`config.mk`:
```
export PLATFORM = ihp-sg13g2
export DESIGN_NAME = change_dispenser
export DESIGN_NICKNAME = d
export VERILOG_FILES = /design/src/rtl/cafe_pkg.sv /design/src/rtl/dispense_timer.sv /design/src/rtl/change_dispenser.sv
export SDC_FILE = /design/constraint.sdc
export NUM_CORES = 1
export LEC_CHECK = 0
export ABC_AREA = 1
export ABC_CLOCK_PERIOD_IN_PS = 1100
export BUFFER_PORTS_ARGS = -buffer_cell sg13g2_buf_2
export CAP_MARGIN = 20
export CORE_UTILIZATION = 52
export DETAILED_ROUTE_END_ITERATION = 6
export GPL_TIMING_DRIVEN = 0
export HOLD_SLACK_MARGIN = 0.05
export MAX_ROUTING_LAYER = Metal4
export PLACE_DENSITY_LB_ADDON = 0.12
export RECOVER_POWER = 25
export REMOVE_ABC_BUFFERS = 1
export SLEW_MARGIN = 20
export SYNTH_ARGS = -nofsm -noshare
export SYNTH_HDL_FRONTEND = slang
export SYNTH_SLANG_ARGS = --single-unit
```
`constraint.sdc`:
```
create_clock -name clk -period 1.1 [get_ports clk]
set_input_delay 0.055 -clock clk [delete_from_list [all_inputs] [get_ports clk]]
set_output_delay 0.055 -clock clk [all_outputs]
set_load 0.01 [all_outputs]
```
`src/rtl/cafe_pkg.sv`:
```
// Shared coin codes, coin values and dispenser state encoding for the cafe vend path.
package cafe_pkg;

  typedef enum logic [1:0] {
    CoinNone    = 2'b00,
    CoinNickel  = 2'b01,
    CoinDime    = 2'b10,
    CoinQuarter = 2'b11
  } coin_e;

  localparam logic [4:0] NickelValue  = 5'd5;
  localparam logic [4:0] DimeValue    = 5'd10;
  localparam logic [4:0] QuarterValue = 5'd25;

  typedef enum logic [2:0] {
    StIdle  = 3'd0,
    StVend  = 3'd1,
    StEject = 3'd2,
    StGap   = 3'd3,
    StDone  = 3'd4,
    StFault = 3'd5
  } disp_state_e;

  localparam int unsigned MaxChangeDefault = 20;

  function automatic logic [4:0] coin_value(input coin_e coin);
    logic [4:0] val;
    case (coin)
      CoinNickel:  val = NickelValue;
      CoinDime:    val = DimeValue;
      CoinQuarter: val = QuarterValue;
      default:     val = 5'd0;
    endcase
    return val;
  endfunction

endpackage

```
`src/rtl/dispense_timer.sv`:
```
// Clearable, enabled up-counter; expired_o flags that the count has reached ACK_TIMEOUT.
module dispense_timer #(
  parameter int unsigned ACK_TIMEOUT = 255
) (
  input  logic clk,
  input  logic rst,
  input  logic clr_i,
  input  logic en_i,
  output logic expired_o
);

  localparam int unsigned CntW = (ACK_TIMEOUT < 2) ? 1 : $clog2(ACK_TIMEOUT + 1);

  logic [CntW-1:0] cnt_q;

  assign expired_o = (cnt_q == CntW'(ACK_TIMEOUT));

  always_ff @(posedge clk or posedge rst) begin
    if (rst) begin
      cnt_q <= '0;
    end else if (clr_i) begin
      cnt_q <= '0;
    end else if (en_i && !expired_o) begin
      cnt_q <= cnt_q + CntW'(1);
    end
  end

endmodule

```
`src/rtl/change_dispenser.sv`:
```
// Releases the product, then pays change coin by coin through dime/nickel hoppers.
// Optional coin inventory tracking and short-change detection: define CHANGE_INVENTORY_EN.
module change_dispenser
  import cafe_pkg::*;
#(
  parameter int unsigned MAX_CHANGE  = MaxChangeDefault,
  parameter int unsigned ACK_TIMEOUT = 255,
  parameter int unsigned DIME_INIT   = 50,
  parameter int unsigned NICKEL_INIT = 50
) (
  input  logic       clk,
  input  logic       rst,
  input  logic       vend_in,
  input  logic [4:0] change_in,
  input  logic       hopper_ack,
  output logic       dispense_product,
  output logic       eject_dime,
  output logic       eject_nickel,
  output logic       busy,
  output logic       done,
  output logic       change_err,
  output logic       short_change,
  output logic       fault
);

  disp_state_e state_q;
  coin_e       coin_q;
  coin_e       sel_coin;
  logic [4:0]  remaining_q;
  logic        vend_prev_q;
  logic        dispense_q, eject_dime_q, eject_nickel_q, busy_q, done_q;
  logic        change_err_q, fault_q;
  logic        capture, legal, timer_expired;

  assign capture = vend_in && !vend_prev_q;
  assign legal   = (32'(change_in) <= MAX_CHANGE) && ((change_in % 5'd5) == 5'd0);

  dispense_timer #(
    .ACK_TIMEOUT(ACK_TIMEOUT)
  ) u_timer (
    .clk      (clk),
    .rst      (rst),
    .clr_i    ((state_q != StEject) || hopper_ack),
    .en_i     (state_q == StEject),
    .expired_o(timer_expired)
  );

`ifdef CHANGE_INVENTORY_EN
  logic [7:0] dime_cnt_q, nickel_cnt_q;
  logic       short_q;

  always_comb begin
    sel_coin = CoinNone;
    if (remaining_q >= DimeValue && dime_cnt_q != 8'd0) begin
      sel_coin = CoinDime;
    end else if (remaining_q != 5'd0 && nickel_cnt_q != 8'd0) begin
      sel_coin = CoinNickel;
    end
  end

  assign short_change = short_q;
`else
  // Inventory sizes only matter when coin counters are built.
  logic unused_inv_params;
  assign unused_inv_params = ^{DIME_INIT, NICKEL_INIT};

  always_comb begin
    sel_coin = CoinNone;
    if (remaining_q >= DimeValue) begin
      sel_coin = CoinDime;
    end else if (remaining_q != 5'd0) begin
      sel_coin = CoinNickel;
    end
  end

  assign short_change = 1'b0;
`endif

  always_ff @(posedge clk or posedge rst) begin
    if (rst) begin
      state_q        <= StIdle;
      coin_q         <= CoinNone;
      remaining_q    <= 5'd0;
      vend_prev_q    <= 1'b0;
      dispense_q     <= 1'b0;
      eject_dime_q   <= 1'b0;
      eject_nickel_q <= 1'b0;
      busy_q         <= 1'b0;
      done_q         <= 1'b0;
      change_err_q   <= 1'b0;
      fault_q        <= 1'b0;
`ifdef CHANGE_INVENTORY_EN
      dime_cnt_q     <= 8'(DIME_INIT);
      nickel_cnt_q   <= 8'(NICKEL_INIT);
      short_q        <= 1'b0;
`endif
    end else begin
      vend_prev_q <= vend_in;
      dispense_q  <= 1'b0;
      done_q      <= 1'b0;
      unique case (state_q)
        StIdle: begin
          if (capture) begin
            state_q      <= StVend;
            dispense_q   <= 1'b1;
            busy_q       <= 1'b1;
            change_err_q <= !legal;
            remaining_q  <= legal ? change_in : 5'd0;
`ifdef CHANGE_INVENTORY_EN
            short_q      <= 1'b0;
`endif
          end
        end
        StVend, StGap: begin
          // With inventory, CoinNone on a nonzero balance means the hoppers ran dry.
          if (remaining_q == 5'd0 || sel_coin == CoinNone) begin
            state_q     <= StDone;
            done_q      <= 1'b1;
            remaining_q <= 5'd0;
`ifdef CHANGE_INVENTORY_EN
            if (remaining_q != 5'd0) short_q <= 1'b1;
`endif
          end else begin
            state_q        <= StEject;
            coin_q         <= sel_coin;
            eject_dime_q   <= (sel_coin == CoinDime);
            eject_nickel_q <= (sel_coin == CoinNickel);
          end
        end
        StEject: begin
          if (hopper_ack) begin
            state_q        <= StGap;
            remaining_q    <= remaining_q - coin_value(coin_q);
            eject_dime_q   <= 1'b0;
            eject_nickel_q <= 1'b0;
`ifdef CHANGE_INVENTORY_EN
            if (coin_q == CoinDime && dime_cnt_q != 8'd0) dime_cnt_q <= dime_cnt_q - 8'd1;
            if (coin_q == CoinNickel && nickel_cnt_q != 8'd0) nickel_cnt_q <= nickel_cnt_q - 8'd1;
`endif
          end else if (timer_expired) begin
            state_q        <= StFault;
            fault_q        <= 1'b1;
            busy_q         <= 1'b0;
            eject_dime_q   <= 1'b0;
            eject_nickel_q <= 1'b0;
          end
        end
        StDone: begin
          state_q <= StIdle;
          busy_q  <= 1'b0;
        end
        StFault: begin
          state_q <= StFault;
        end
        default: begin
          state_q <= StIdle;
          busy_q  <= 1'b0;
        end
      endcase
    end
  end

  assign dispense_product = dispense_q;
  assign eject_dime       = eject_dime_q;
  assign eject_nickel     = eject_nickel_q;
  assign busy             = busy_q;
  assign done             = done_q;
  assign change_err       = change_err_q;
  assign fault            = fault_q;

endmodule

```
`ihp-sg13g2_excerpts/config.mk`:
```
# Excerpt of ihp-sg13g2/config.mk
# A value set with ?= is a default, which the design's own settings replace.
export DONT_USE_CELLS += \
sg13g2_lgcp_1 \
sg13g2_sighold \
sg13g2_slgcp_1 \
sg13g2_dfrbp_2
export CORE_MARGIN ?= 17.5
export PLACE_DENSITY ?= 0.65
export MIN_ROUTING_LAYER    ?= Metal2
export MAX_ROUTING_LAYER    ?= Metal5
```
`ihp-sg13g2_excerpts/tech.lef`:
```
# Excerpt of ihp-sg13g2/lef/sg13g2_tech.lef
LAYER Metal1
  TYPE ROUTING ;
  DIRECTION HORIZONTAL ;
  PITCH 0.42 ;
  WIDTH 0.16 ;
END Metal1
LAYER Metal2
  TYPE ROUTING ;
  DIRECTION VERTICAL ;
  PITCH 0.48 ;
  WIDTH 0.20 ;
END Metal2
LAYER Metal3
  TYPE ROUTING ;
  DIRECTION HORIZONTAL ;
  PITCH 0.42 ;
  WIDTH 0.20 ;
END Metal3
LAYER Metal4
  TYPE ROUTING ;
  DIRECTION VERTICAL ;
  PITCH 0.48 ;
  WIDTH 0.20 ;
END Metal4
LAYER Metal5
  TYPE ROUTING ;
  DIRECTION HORIZONTAL ;
  PITCH 0.42 ;
  WIDTH 0.20 ;
END Metal5
# Excerpt of ihp-sg13g2/lef/sg13g2_stdcell.lef
SITE CoreSite
  CLASS CORE ;
  SIZE 0.48 BY 3.78 ;
END CoreSite
```
`ihp-sg13g2_excerpts/setRC.tcl`:
```
# Excerpt of ihp-sg13g2/setRC.tcl
# Resistance in kohm and capacitance in pF, per um of wire. Final timing uses extracted values instead.
set_layer_rc -layer Metal2 -resistance 2.53519E-03 -capacitance 1.69121E-04
set_layer_rc -layer Metal3 -resistance 1.54329E-03 -capacitance 1.82832E-04
set_layer_rc -layer Metal4 -resistance 6.31424E-04 -capacitance 1.66454E-04
set_layer_rc -layer Metal5 -resistance 6.84051E-04 -capacitance 8.57431E-05
set_wire_rc -signal -resistance 2.07259E-03 -capacitance 1.73072E-04
set_wire_rc -clock -resistance 2.48603E-03 -capacitance 1.44812E-04
```
`ihp-sg13g2_excerpts/cells.lib`:
```
/* Parts of the Liberty data used for synthesis and timing (excerpt, values as in the source). It
   holds, for a selection of cell families, the type with the most total area after synthesis of the
   first run. Some cells of the worst setup path after synthesis of the first run are included.
   Delay tables are given for some arcs of that path. Everything else is left out. */
/* ihp-sg13g2/lib/sg13g2_stdcell_typ_1p20V_25C.lib */
library (sg13g2_stdcell_typ_1p20V_25C) {
  delay_model : table_lookup;
  capacitive_load_unit (1,pf);
  leakage_power_unit : "1pW";
  time_unit : "1ns";
  voltage_unit : "1V";
  input_threshold_pct_fall : 50;
  input_threshold_pct_rise : 50;
  nom_temperature : 25;
  nom_voltage : 1.2;
  output_threshold_pct_fall : 50;
  output_threshold_pct_rise : 50;
  slew_lower_threshold_pct_fall : 20;
  slew_lower_threshold_pct_rise : 20;
  slew_upper_threshold_pct_fall : 80;
  slew_upper_threshold_pct_rise : 80;
  operating_conditions (sg13g2_stdcell_typ_1p20V_25C) {
    process : 1;
    temperature : 25;
    voltage : 1.2;
  }
  lu_table_template (TIMING_DELAY_7x7ds1) {
    variable_1 : input_net_transition;
    variable_2 : total_output_net_capacitance;
  }
  cell (sg13g2_a21oi_1) {
    area : 9.072;
    cell_leakage_power : 114.477;
    pin (Y) {
      direction : "output";
      function : "!((A1*A2)+B1)";
    }
    pin (A1) {
      direction : "input";
      capacitance : 0.00301392;
      rise_capacitance : 0.00298592;
      fall_capacitance : 0.00304192;
    }
    pin (A2) {
      direction : "input";
      capacitance : 0.00304949;
      rise_capacitance : 0.00309582;
      fall_capacitance : 0.00300316;
    }
    pin (B1) {
      direction : "input";
      capacitance : 0.00287829;
      rise_capacitance : 0.0029488;
      fall_capacitance : 0.00280779;
    }
  }
  cell (sg13g2_buf_8) {
    area : 23.5872;
    pin (X) {
      direction : "output";
      function : "A";
      timing () {
        related_pin : "A";
        timing_sense : positive_unate;
        timing_type : combinational;
        cell_fall (TIMING_DELAY_7x7ds1) {
          index_1 ("0.0186, 0.0966, 0.174, 0.3294, 0.6408, 1.263, 2.5074");
          index_2 ("0.001, 0.1872, 0.312, 0.5184, 0.864, 1.44, 2.4");
          values ( \
            "0.0630408, 0.128584, 0.164302, 0.222447, 0.319423, 0.480942, 0.749679", \
            "0.100198, 0.166951, 0.202729, 0.260967, 0.357986, 0.519298, 0.787991", \
            "0.124937, 0.193854, 0.229647, 0.287936, 0.384826, 0.546217, 0.814808", \
            "0.160674, 0.234479, 0.270332, 0.328381, 0.425315, 0.58644, 0.855168", \
            "0.209615, 0.292884, 0.329405, 0.386781, 0.483137, 0.643491, 0.912004", \
            "0.270826, 0.368124, 0.405768, 0.465241, 0.5607, 0.720198, 0.98756", \
            "0.347584, 0.465706, 0.509064, 0.569767, 0.666411, 0.82741, 1.09411" \
          );
        }
      }
    }
    pin (A) {
      direction : "input";
      capacitance : 0.00856578;
      rise_capacitance : 0.00870885;
      fall_capacitance : 0.00842272;
    }
  }
  cell (sg13g2_dfrbpq_1) {
    area : 48.9888;
    cell_leakage_power : 510.516;
    pin (Q) {
      direction : "output";
      function : "IQ";
    }
    pin (CLK) {
      direction : "input";
      capacitance : 0.00276968;
      rise_capacitance : 0.00296935;
      fall_capacitance : 0.00253673;
    }
    pin (D) {
      direction : "input";
      capacitance : 0.00141962;
      rise_capacitance : 0.00140953;
      fall_capacitance : 0.00142972;
    }
    pin (RESET_B) {
      direction : "input";
      capacitance : 0.00508666;
      rise_capacitance : 0.00509659;
      fall_capacitance : 0.00507838;
    }
    ff (IQ,IQN) {
      clear : "RESET_B'";
      clocked_on : "CLK";
      next_state : "D";
    }
  }
  cell (sg13g2_inv_1) {
    area : 5.4432;
    cell_leakage_power : 63.0032;
    pin (Y) {
      direction : "output";
      function : "!(A)";
      timing () {
        related_pin : "A";
        timing_sense : negative_unate;
        timing_type : combinational;
        cell_fall (TIMING_DELAY_7x7ds1) {
          index_1 ("0.0186, 0.0966, 0.174, 0.3294, 0.6408, 1.263, 2.5074");
          index_2 ("0.001, 0.0234, 0.039, 0.0648, 0.108, 0.18, 0.3");
          values ( \
            "0.0198838, 0.0721482, 0.106608, 0.163526, 0.258838, 0.417664, 0.68239", \
            "0.0396842, 0.11785, 0.155482, 0.21366, 0.309006, 0.467732, 0.732414", \
            "0.0504068, 0.151895, 0.196172, 0.259858, 0.357974, 0.517016, 0.781368", \
            "0.0639681, 0.20284, 0.259958, 0.33725, 0.447722, 0.613551, 0.87889", \
            "0.0825663, 0.278092, 0.355484, 0.457674, 0.59548, 0.788178, 1.07181", \
            "0.10692, 0.382434, 0.493138, 0.633677, 0.820791, 1.06594, 1.40599", \
            "0.138582, 0.518518, 0.678865, 0.883179, 1.1421, 1.4823, 1.92415" \
          );
        }
      }
    }
    pin (A) {
      direction : "input";
      capacitance : 0.00286745;
      rise_capacitance : 0.0029192;
      fall_capacitance : 0.00281571;
    }
  }
}
```
Word level (Yosys, flattened, before mapping). Cells that the tools add are included.

Multiplexer cells: 30. Reduce and logical (&&, ||, !) cells: 25. Divide/modulo/power cells: 1. Equality and inequality tests: 18. Add/sub/neg operators: 2. Bitwise logic cells: 3. Order comparisons: 2.

Operators with widths (number): 2-to-1 mux 5 bit (6); case mux 5 bit (3 select lines) (2); 2-to-1 mux 8 bit (2); 2-to-1 mux 3 bit (4); != test 2 bit, second input constant (6); case mux 3 bit (4 select lines) (1); 2-to-1 mux 1 bit (11); zero test 5 bit (2); adder 8 x 1 -> 8 bit, second input constant (1); equality test 8 bit, second input constant (1); AND reduction 4 bit (2); equality test 2 bit, second input constant (3); equality test 3 x 2 -> 1 bit, second input constant (2); AND reduction 2 bit (3); AND reduction 3 bit (2); >= comparator 5 x 4 -> 1 bit, second input constant (1); <= comparator 5 bit, second input constant (1); modulo 5 x 3 -> 5 bit, second input constant (1); nonzero test 5 bit (1); subtractor 5 bit (1); equality test 2 x 1 -> 1 bit, second input constant (2); case mux 1 bit (2 select lines) (2); nonzero test 2 bit (2); equality test 3 x 1 -> 1 bit, second input constant (1); 14 further kinds (21).

Input port bits: 9. Flip-flop bits (word level): 26. Output and inout bits: 8.

Longest topological paths before layout. Gate-level depths: netlist of the first run.

Depth after elaboration: 7. Mapped depth: 11. Gate-level depth less buffers: 10.

By module. From an unflattened synthesis of the first run, not the netlist that was laid out.

Cell total of the unflattened synthesis: 197. Area total of the unflattened synthesis: 2665.2 um^2.

By module, submodules not included: change_dispenser (area an instance 1850.5 um^2, instances 1, seq. area each 881.8 um^2, cells each 136); dispense_timer (area an instance 814.7 um^2, instances 1, seq. area each 391.9 um^2, cells each 61).

Worst setup path before layout of the first run. No wires, ideal clock.

Path kind: reg-to-reg. Start point: register remaining_q[1]. End point: register remaining_q[4]. Data arrival time: 0.923 ns. Period minus slack after synthesis: 1.045 ns. Buffers on the path: 1. Setup slack: 0.055 ns. Stages on the path, launching flop included: 12. Library setup time: 0.122 ns. Cells stage by stage: dfrbpq_1 nor2_2 inv_2 nor3_2 inv_1 nor2_2 nor2_2 inv_2 nand4_1 buf_8 nor2_1 a21oi_2.

Longest elaborated chain between the ends: 7.

RTL lines: start, declared (RTL line change_dispenser.sv:29) `logic [4:0] remaining_q;`; start signal, assigned (RTL line change_dispenser.sv:108) `remaining_q <= legal ? change_in : 5'd0;`; start signal, assigned (RTL line change_dispenser.sv:133) `remaining_q <= remaining_q - coin_value(coin_q);`; parallel branches: the longest is 7 deep, another holds >= comparator 5 x 4 -> 1 bit.

Parallel ways; which one is timed is not known. The select of a mux whose other input is x is not followed. A chain may end at the register's enable or synchronous reset.

Final worst setup path of the first run.
Start point: register u_timer.cnt_q[0]. End point: register busy_q (netlist: busy).

Longest elaborated chain between the ends: 3.

RTL lines: start, declared (RTL line dispense_timer.sv:14) `logic [CntW-1:0] cnt_q;`; start signal, assigned (RTL line dispense_timer.sv:24) `cnt_q <= cnt_q + CntW'(1);`; equality test 8 bit (RTL line dispense_timer.sv:16) `assign expired_o = (cnt_q == CntW'(ACK_TIMEOUT));`; != test 2 bit (no line); AND reduction 4 bit (no line); end signal, assigned (RTL line change_dispenser.sv:88) `busy_q <= 1'b0;`; end signal, assigned (RTL line change_dispenser.sv:106) `busy_q <= 1'b1;`; end signal, assigned (RTL line change_dispenser.sv:143) `busy_q <= 1'b0;`; end, declared (RTL line change_dispenser.sv:31) `logic dispense_q, eject_dime_q, eject_nickel_q, busy_q, done_q;`.

Every way passes these cells.

Use of the excerpt's cells after synthesis of the first run.
Instances and area: dfrbpq_1 (number 26, total area 1273.7 um^2); inv_1 (number 25, total area 136.1 um^2); a21oi_1 (number 14, total area 127.0 um^2); buf_8 (number 1, total area 23.6 um^2); other types (23) (number 104, total area 1017.7 um^2); total (number 170, total area 2578.1 um^2).

Worst setup path after synthesis of the first run, arc by arc. No wires, ideal clock.

Path kind: reg-to-reg. Clock arrival at the launching flip-flop: 0.0000 ns.

Arcs: dfrbpq_1 (arc CLK -> Q, edge in and out rise -> fall, input slew 0.0000 ns, fanout 5, load capacitance 0.0177 pF, cell delay 0.1862 ns); nor2_2 (arc A -> Y, edge in and out fall -> rise, input slew 0.0624 ns, fanout 1, load capacitance 0.0058 pF, cell delay 0.0676 ns); inv_2 (arc A -> Y, edge in and out rise -> fall, input slew 0.0462 ns, fanout 2, load capacitance 0.0084 pF, cell delay 0.0338 ns); nor3_2 (arc C -> Y, edge in and out fall -> rise, input slew 0.0238 ns, fanout 1, load capacitance 0.0029 pF, cell delay 0.0566 ns); inv_1 (arc A -> Y, edge in and out rise -> fall, input slew 0.0586 ns, fanout 2, load capacitance 0.0083 pF, cell delay 0.0514 ns); nor2_2 (arc B -> Y, edge in and out fall -> rise, input slew 0.0389 ns, fanout 2, load capacitance 0.0087 pF, cell delay 0.0610 ns); nor2_2 (arc B -> Y, edge in and out rise -> fall, input slew 0.0577 ns, fanout 4, load capacitance 0.0148 pF, cell delay 0.0527 ns); inv_2 (arc A -> Y, edge in and out fall -> rise, input slew 0.0392 ns, fanout 3, load capacitance 0.0122 pF, cell delay 0.0400 ns); nand4_1 (arc A -> Y, edge in and out rise -> fall, input slew 0.0356 ns, fanout 1, load capacitance 0.0084 pF, cell delay 0.1227 ns); buf_8 (arc A -> X, edge in and out fall -> fall, input slew 0.1298 ns, fanout 9, load capacitance 0.0288 pF, cell delay 0.1209 ns); nor2_1 (arc B -> Y, edge in and out fall -> rise, input slew 0.0304 ns, fanout 1, load capacitance 0.0062 pF, cell delay 0.0699 ns); a21oi_2 (arc A2 -> Y, edge in and out rise -> fall, input slew 0.0714 ns, fanout 1, load capacitance 0.0014 pF, cell delay 0.0606 ns).

Data arrival time: 0.9233 ns. Required time: 0.9784 ns. Setup slack: 0.0551 ns.

==> results of run 1 <==
## sequential cells by signal (all words and copies together), names as in the netlist
signal and flops:
coin_q 2, fault 1, eject_dime 1, vend_prev_q 1, eject_nickel 1, dispense_product 1, u_timer.cnt_q 8, busy 1
change_err 1, remaining_q 5, state_q 3, done 1
## path summary, 6_finish.rpt
check | start | slack, ns | cells after the start | to
worst max-delay path | u_timer.cnt_q[0] | -0.02 | 9 | busy
worst min-delay path | change_in[2] | 0.15 | 5 | remaining_q[2]
min in group asynchronous | rst | 0.20 | 3 | vend_prev_q
worst min register to register | fault | 0.29 | 1 | fault
max in group asynchronous | rst | 0.33 | 5 | eject_dime
worst max register to register | u_timer.cnt_q[0] | -0.02 | 9 | busy
## cells in the final DEF, fill, tap and decap left out, drive strengths merged, types with 7 or more instances in the layout
cell and n:
nand2 20, nand2b 7, buf 56, dfrbpq 26
inv 35, nor2 17, nand3 11, o21ai 12
a21oi 17
## tightest hold or removal path, delay by kind of cell
| family | cells | cell delay [ns] |
|---|---|---|
| and+or+nand+nor | 2 | 0.11 |
| buffers and inverters | 2 | 0.11 |
| AOI/OAI and AO/OA | 1 | 0.05 |
## power by group
| part | switching (mW) | internal [mW] | total [mW] |
|---|---|---|---|
| registers | 0.148 | 1.70 | 1.85 |
| logic | 0.919 | 0.687 | 1.61 |
| clock network | 0.213 | 0.174 | 0.387 |
## layout make-up
cell class	count	area, sq um	area share [%]
clock buffer	5	72.6	2.27
multi-input combinational	108	1110	34.9
inverter	33	212	6.65
tie	1	7.26	0.227
timing repair buffer	54	488	15.3
sequential	26	1290	40.3
clock inverter	2	10.9	0.341
## cells by family after synthesis
kind of cell | share of synthesized area (%)
other | 0.282
muxes | 0.704
xor gates and xnor gates | 3.38
AOI/OAI and AO/OA | 13.5
DFF | 49.4
and+or+nand+nor | 23.4
buffers and inverters | 9.29
## metrics by stage
stage          instance area (sq um)  instances  utilization, %
3_3_place_gp                    2680        183            56.3
2_1_floorplan                   2550        168               -
6_report                        3190        229            67.0
5_1_grt                         3190        229            67.0
3_5_place_dp                    2730        189            57.2
4_1_cts                         3090        224            64.8
## cells in the mapped netlist (all sizes together)
library cell / count
nand4: 2
nor2b: 4
xor2: 2
nand2b: 7
inv: 33
nand3: 11
a21oi: 17
buf: 2
o21ai: 12
mux2: 1
nand2: 20
a22oi: 4
nor3: 4
nand3b: 1
xnor2: 4
a21o: 2
dfrbpq: 26
tielo: 1
nor2: 17
## routing by layer
metal,track usage [%],vias up
Metal1,-,682
Metal2,18.9,570
Metal3,8.45,53
Metal4,0.266,0
Metal5,-,-
## what timing repair did
action | 4_1_cts | 5_1_grt
hold buffers | 3 | 0
pin swaps | 12 | 15
hold endpoints to repair | 3 | 0
gates cloned | 0 | 0
setup buffers | 26 | 9
setup endpoints to repair | 16 | 20
resized for setup | 17 | 13
==> impl_metrics.py, run 1 <==
metrics = {
    "global_routing": {
        "overflow": 0,
        "track_usage_pct": 9.14,
        "grt_pass1_wl_um": 7830,
        "antenna_found_initial": 0,
        "grt_pass1_vias": 1263,
        "grt_max_degree": 9,
    },
    "place": {
        "port_buffers": 15,
        "dp_slack_ns": -0.355,
        "hpwl_um": 3280,
        "routabilityCongestion": 0.605,
    },
    "final_layout": {
        "drive_gt1_share_pct": 32.3,
        "nets": 238,
        "n_fill_cell": 246,
        "n_antenna_cell": 0,
        "area_growth_pct": 23.9,
    },
    "drt": {
        "drc": 0,
        "wl_metal3_um": 1780,
        "dr.pass1.iters": 4,
        "drt_first_iter_violations": 118,
        "vias": 1305,
        "wl_metal4_um": 346,
        "highest_layer": "Metal4",
        "avgViaCountPerCell": 5.70,
        "wl_per_cell_um": 21.4,
        "detail-route-antenna-nets": 0,
        "wl_metal2_um": 2770,
        "wl_um": 4890,
    },
    "worst_setup_path": {
        "slowest_stage": "dfrbpq_2",
        "worstPathCellList": "nand4_1 > nor2_2 > nand2_2 > nor2b_2 > nand2_2 > inv_4 > nor2_2 > o21ai_1 > nand2_1",
        "startpoint_type": "flip-flop",
        "arrival_ns": 1.21,
        "crit_fanout": 5,
        "worstSetupEndpointType": "flip-flop",
        "critPathTopFamily": "simple AND/OR/NAND/NOR gates",
        "worst_ep_required_time_ns": 1.19,
        "criticalPathCategory": "flip-flop to flip-flop",
        "critPathMaxStageDelay_ns": 0.22,
        "crit_buf_inv": 1,
    },
    "sta": {
        "fin_skew_ns": 0.00630,
        "rsz0062_at_grt": "true",
        "fin_crit_ns": 1.12,
        "slew_headroom_pct": 89.7,
        "fanout_violations": 0,
        "layout_setup_ws_ns": -0.0209,
        "fmaxAchievable_mhz": 892,
        "drv_slew": 0,
        "worstMarginPinSlew_ns": 0.257,
        "fin_crit_sh_pct": 102,
        "whs_ns": 0.153,
        "tns_ns": -0.0872,
        "hold_viol_final": 0,
        "setup_viol": 10,
    },
    "logic_synthesis": {
        "avgSynthCellArea_sq_um": 15.2,
        "synth_top_area_share_pct": 49.4,
        "synth_area_leaders": "dfrbpq_1, inv_1, a21oi_1",
        "yosysTopAreaCell": "dfrbpq_1",
        "syn_inst": 170,
        "synth-seq-cells": 26,
        "yosysSeqAreaShare_pct": 49.4,
        "yosys_warnings": 1,
        "ys_types": 27,
        "netlist_area_sq_um": 2580,
    },
    "floorplan": {
        "die_x_um": 105,
        "start_util_pct": 54.1,
        "ios": 17,
        "num_rows": 18,
        "dieArea_sq_um": 11100,
        "core_area_sq_um": 4770,
        "die_h_um": 105,
        "nWellTaps": 0,
    },
    "power": {
        "totalPowerFinal_mw": 3.84,
        "power_density_nw_per_um2": 1200,
        "p_leak_nw": 116,
        "ir_worst_vdd_mv": 15.0,
    },
    "clock_tree": {
        "root_buffer": "buf_4",
        "cts_tree": "done",
        "h-tree-depth": 2,
        "numCtsBuffers": 5,
        "clkLatencyLatePin_ns": 0.20,
        "clock-sinks": 26,
        "clk_pin_slew_ns": 0.05,
        "clk_path_buf_depth": 2,
    },
    "hold_path": {
        "hp-class": "input pin to flip-flop",
    },
    "flow_run": {
        "max_cap_viol_count": 0,
    },
    "outcome": {
        "violations": "setup timing",
        "status": "finished with violations",
    },
}
No activity file was read; power rests on OpenSTA's default activity.
==> run 2: changes to the inputs <==
- GPL_ROUTABILITY_DRIVEN: not set -> 0
- SKIP_CTS_REPAIR_TIMING: not set -> 1
==> run 2 against run 1 <==
Net effect:
- combinational power decreased by 7%
- global-route usage shrank 0.86 points
- sequential power barely moved
- the flow still finishes with violations (setup timing)
- via count is 4.7% lower
- power down 2.6%
- non-clock buffer count fell by 7
- register-to-register slack lost 0.03 ns
- worst hold slack better by 0.015 ns
- critical path depth increased by 2
- cell area fell by 3.4%
==> impl_metrics.py, run 2 (same netlist as run 1, synthesis figures left out) <==
metrics = {
    "outcome": {
        "status": "finished with violations",
        "violations": "setup timing",
    },
    "worst_setup_path": {
        "critPathTopFamily": "simple AND/OR/NAND/NOR gates",
        "critPathMaxStageDelay_ns": 0.21,
        "slowest_stage": "dfrbpq_2",
        "startpoint_type": "flip-flop",
        "arrival_ns": 1.24,
        "crit_fanout": 8,
        "critical_path_depth": 11,
        "crit_buf_inv": 4,
        "r2r-end": "remaining_q[2]",
        "reg2reg_slack_ns": -0.06,
        "worst_ep_required_time_ns": 1.18,
        "criticalPathCategory": "flip-flop to flip-flop",
        "ff2ff_path_depth": 11,
        "r2r_start": "remaining_q[1]",
        "worstPathCellList": "nor2_2 > inv_2 > nor3_2 > inv_2 > nor2_2 > nor2_2 > inv_2 > nand4_1 > buf_4 > nor2_1 > a22oi_1",
        "worstSetupEndpointType": "flip-flop",
    },
    "drt": {
        "wl_metal3_um": 1680,
        "wl_um": 4570,
        "wl_metal2_um": 2690,
        "wl_per_cell_um": 20.6,
        "wl_metal4_um": 195,
        "vias": 1244,
        "detail-route-antenna-nets": 0,
        "drc": 0,
        "drt_first_iter_violations": 118,
        "dr.pass1.iters": 4,
        "avgViaCountPerCell": 5.60,
    },
    "final_layout": {
        "area_growth_pct": 19.6,
        "regMostFlops": "u_timer.cnt_q",
        "nets": 231,
        "drive_gt1_share_pct": 27.0,
        "largest_reg_flops": 8,
        "n_antenna_cell": 0,
        "top_regs": "u_timer.cnt_q x8, remaining_q x5, state_q x3",
        "layout_common_cells": "buf_1, inv_1, dfrbpq_1",
        "final_common_cell": "buf_1",
    },
    "global_routing": {
        "grt_pass1_vias": 1151,
        "antenna_found_initial": 0,
        "overflow": 0,
        "grt_max_degree": 9,
        "grt_pass1_wl_um": 7120,
        "track_usage_pct": 8.28,
    },
    "place": {
        "port_buffers": 15,
        "hpwl_um": 3280,
    },
    "hold_path": {
        "hold_depth": 4,
        "holdPathEnd": "remaining_q[3]",
        "hp-start": "change_in[3]",
        "hp-class": "input pin to flip-flop",
    },
    "sta": {
        "slew_headroom_pct": 90.1,
        "fanout_violations": 0,
        "fin_crit_ns": 1.16,
        "tns_ns": -0.437,
        "worstMarginPinSlew_ns": 0.247,
        "rsz0062_at_grt": "true",
        "layout_setup_ws_ns": -0.0556,
        "setup_viol": 11,
        "fin_crit_sh_pct": 105,
        "drv_slew": 0,
        "whs_ns": 0.168,
        "hold_viol_final": 0,
        "fmaxAchievable_mhz": 865,
        "fin_skew_ns": 0.00420,
    },
    "clock_tree": {
        "numCtsBuffers": 5,
        "clock-sinks": 26,
        "h-tree-depth": 2,
        "clkLatencyLatePin_ns": 0.20,
        "root_buffer": "buf_4",
        "cts_tree": "done",
        "clk_pin_slew_ns": 0.05,
        "clk_path_buf_depth": 2,
    },
    "power": {
        "power_density_nw_per_um2": 1210,
        "p_leak_nw": 118,
        "ir_worst_vdd_mv": 9.22,
    },
    "floorplan": {
        "num_rows": 18,
        "core_area_sq_um": 4770,
        "nWellTaps": 0,
        "dieArea_sq_um": 11100,
        "die_x_um": 105,
        "start_util_pct": 54.1,
        "ios": 17,
        "die_h_um": 105,
    },
    "flow_run": {
        "max_cap_viol_count": 0,
    },
}
==> run 2: cell count changes in the layout (fill, tap and decap cells not counted) <==
cell      before  now
a21oi_1        9   14
buf_2         16   14
dfrbpq_1      18   19
a21oi_2        8    3
nor3_1         2    3
nor2_2        14    9
buf_1         32   27
nor2_1         3    8
dfrbpq_2       8    7
nor3_2         2    1
==> run 2: worst min-delay path, stage by stage <==
cell and delay, ns:
buf_2 0.07, nor2b_1 0.08, nor2_2 0.07, a22oi_1 0.05
==> run 2: cell type report <==
type / instances / area, sq um
fillers: 265 / 1680
flip-flops and latches: 26 / 1290
multi-input cells: 108 / 1060
repair buffers: 47 / 434
inverters: 33 / 212
clock buffers: 5 / 72.6
clock inverters: 2 / 10.9
tie cells: 1 / 7.26
==> run 2: how the worst max path moves through the flow <==
| stage | from | endpoint | slack (ns) |
|---|---|---|---|
| floorplan | remaining_q[1] | remaining_q[4] | -0.08 |
| global placement | remaining_q[1] | remaining_q[1] | -0.29 |
| detailed placement | state_q[2] | remaining_q[4] | -0.35 |
| CTS | state_q[0] | remaining_q[4] | -0.37 |
| global route | remaining_q[1] | remaining_q[3] | -0.15 |
| finish | remaining_q[1] | remaining_q[2] | -0.06 |
==> run 2: power by group <==
| group | internal (mW) | switching (mW) |
|---|---|---|
| registers | 1.70 | 0.154 |
| clock network | 0.174 | 0.212 |
| logic | 0.650 | 0.853 |
==> run 2: per-layer routing <==
metal	vias to the layer above	track usage [%]	share of wire [%]
Metal1	670	-	-
Metal2	551	17.0	59
Metal3	23	7.91	37
Metal4	0	0	4.3
Metal5	-	-	0
==> run 2: metrics by stage <==
stage | cell area (sq um) | std cells | setup slack, ns | util (%) | total power [mW]
2_1_floorplan | 2550 | 168 | -0.0785 | - | 2.80
3_3_place_gp | 2680 | 183 | -0.292 | 56.3 | 3.08
3_5_place_dp | 2730 | 189 | -0.355 | 57.2 | 3.14
4_1_cts | 2810 | 196 | -0.370 | 58.9 | 3.53
5_1_grt | 3080 | 222 | -0.152 | 64.7 | 3.99
6_report | 3080 | 222 | -0.0556 | 64.7 | 3.75
==> run 3: changes to the inputs <==
- GPL_TIMING_DRIVEN: 0 -> not set
- SETUP_SLACK_MARGIN: not set -> 0.5
==> run 3 against run 2 <==
Net effect:
- die area did not move
- cell area rose by 4.9%
- clock power fell by 1%
- clock skew rose by 0.00084 ns
- sequential cell count did not move
- the run still ends with setup timing unresolved
- critical path type unchanged
- sequential power barely moved
- utilization rose by 3.2 points
- largest cell class unchanged
==> impl_metrics.py, run 3 (same netlist as run 1, synthesis figures left out) <==
metrics = {
    "drt": {
        "vias": 1327,
        "avgViaCountPerCell": 5.60,
        "drc": 0,
        "wl_metal2_um": 2910,
        "wl_metal3_um": 1770,
        "wl_per_cell_um": 20.6,
        "wl_metal4_um": 215,
        "dr.pass1.iters": 4,
        "drt_first_iter_violations": 110,
        "detail-route-antenna-nets": 0,
        "wl_um": 4890,
    },
    "power": {
        "ir_worst_vdd_mv": 27.8,
        "p_leak_nw": 117,
        "power_density_nw_per_um2": 1220,
    },
    "final_layout": {
        "nets": 246,
        "layout_common_cells": "buf_1, inv_1, buf_2",
        "multiInputGateArea_sq_um": 1120,
        "n_antenna_cell": 0,
        "largest_reg_flops": 8,
        "drive_gt1_share_pct": 32.9,
        "top_regs": "u_timer.cnt_q x8, remaining_q x5, state_q x3",
        "regMostFlops": "u_timer.cnt_q",
        "finalNonFillerCells": 237,
        "final_util_pct": 67.8,
        "final_common_cell": "buf_1",
        "n_fill_cell": 232,
        "area_growth_pct": 25.5,
        "regArea_sq_um": 1290,
    },
    "floorplan": {
        "die_x_um": 105,
        "num_rows": 18,
        "nWellTaps": 0,
        "ios": 17,
        "dieArea_sq_um": 11100,
        "core_area_sq_um": 4770,
        "die_h_um": 105,
        "start_util_pct": 54.1,
    },
    "sta": {
        "fanout_violations": 0,
        "rsz0062_at_grt": "true",
        "setup_viol": 5,
        "fin_crit_ns": 1.15,
        "whs_ns": 0.0606,
        "tns_ns": -0.190,
        "fmaxAchievable_mhz": 868,
        "worstMarginPinSlew_ns": 0.231,
        "layout_setup_ws_ns": -0.0524,
        "fin_skew_ns": 0.00503,
        "hold_viol_final": 0,
        "slew_headroom_pct": 90.8,
        "fin_crit_sh_pct": 105,
        "drv_slew": 0,
    },
    "clock_tree": {
        "cts_tree": "done",
        "root_buffer": "buf_4",
        "numCtsBuffers": 5,
        "clk_path_buf_depth": 2,
        "clk_pin_slew_ns": 0.05,
        "clock-sinks": 26,
        "clkLatencyLatePin_ns": 0.20,
        "h-tree-depth": 2,
    },
    "worst_setup_path": {
        "worstSetupEndpointType": "flip-flop",
        "worst_ep_required_time_ns": 1.18,
        "criticalPathCategory": "flip-flop to flip-flop",
        "crit_fanout": 8,
        "startpoint_type": "flip-flop",
        "arrival_ns": 1.23,
    },
    "place": {
        "hpwl_um": 3370,
        "port_buffers": 15,
        "dp_cells": 204,
    },
    "global_routing": {
        "antenna_found_initial": 0,
        "overflow": 0,
        "track_usage_pct": 8.27,
        "grt_max_degree": 9,
        "grt_pass1_vias": 1212,
        "grt_pass1_wl_um": 7130,
    },
    "outcome": {
        "status": "finished with violations",
        "violations": "setup timing",
    },
    "hold_path": {
        "hp-class": "input pin to flip-flop",
    },
    "flow_run": {
        "max_cap_viol_count": 0,
    },
}
==> run 3: final timing paths <==
path | start | endpoint | depth (start not counted) | slack (ns)
setup / recovery | remaining_q[1] | remaining_q[4] | 11 | -0.05
hold / removal | change_in[0] | remaining_q[0] | 3 | 0.06
setup reg to reg | remaining_q[1] | remaining_q[4] | 11 | -0.05
hold reg to reg | fault | fault | 1 | 0.29
max in group asynchronous | rst | eject_dime | 3 | 0.59
min in group asynchronous | rst | vend_prev_q | 2 | 0.21
==> run 3: routing by layer <==
layer / vias to the layer above / track usage [%] / part of all wire, %
Metal5: - / - / 0
Metal1: 696 / - / -
Metal4: 0 / 0 / 4.4
Metal3: 38 / 8.08 / 36
Metal2: 593 / 16.8 / 59
==> run 3: metrics by stage <==
step	cell area (sq um)	setup WS (ns)	power, mW
2_1_floorplan	2550	-0.0785	2.80
3_3_place_gp	2840	0.0342	3.20
3_5_place_dp	2840	-0.0195	3.26
4_1_cts	2920	-0.0320	3.64
5_1_grt	3240	-0.111	4.23
6_report	3240	-0.0524	3.96
==> run 3: report_power, final <==
group          switching, mW  internal [mW]
clock network          0.208          0.174
registers              0.147           1.70
logic                  0.987          0.744
total                   1.34           2.62
==> run 3: layout make-up <==
type                            instances  share of cell area, %
Sequential cell                        26                   39.8
Clock inverter                          2                  0.337
Inverter                               33                   6.90
Timing Repair Buffer                   62                   16.0
Multi-Input combinational cell        108                   34.5
Clock buffer                            5                   2.24
Tie cell                                1                  0.224
==> run 3: worst max-delay path, cell delays in order, from the launching register on <==
cell and delay (ns):
dfrbpq_2 0.21, nor2_2 0.07, inv_2 0.04, nor3_2 0.08, inv_2 0.05, nor2_2 0.07
nor2_2 0.05, inv_2 0.04, nand4_1 0.15, buf_4 0.15, nor2_1 0.08, a21oi_2 0.07
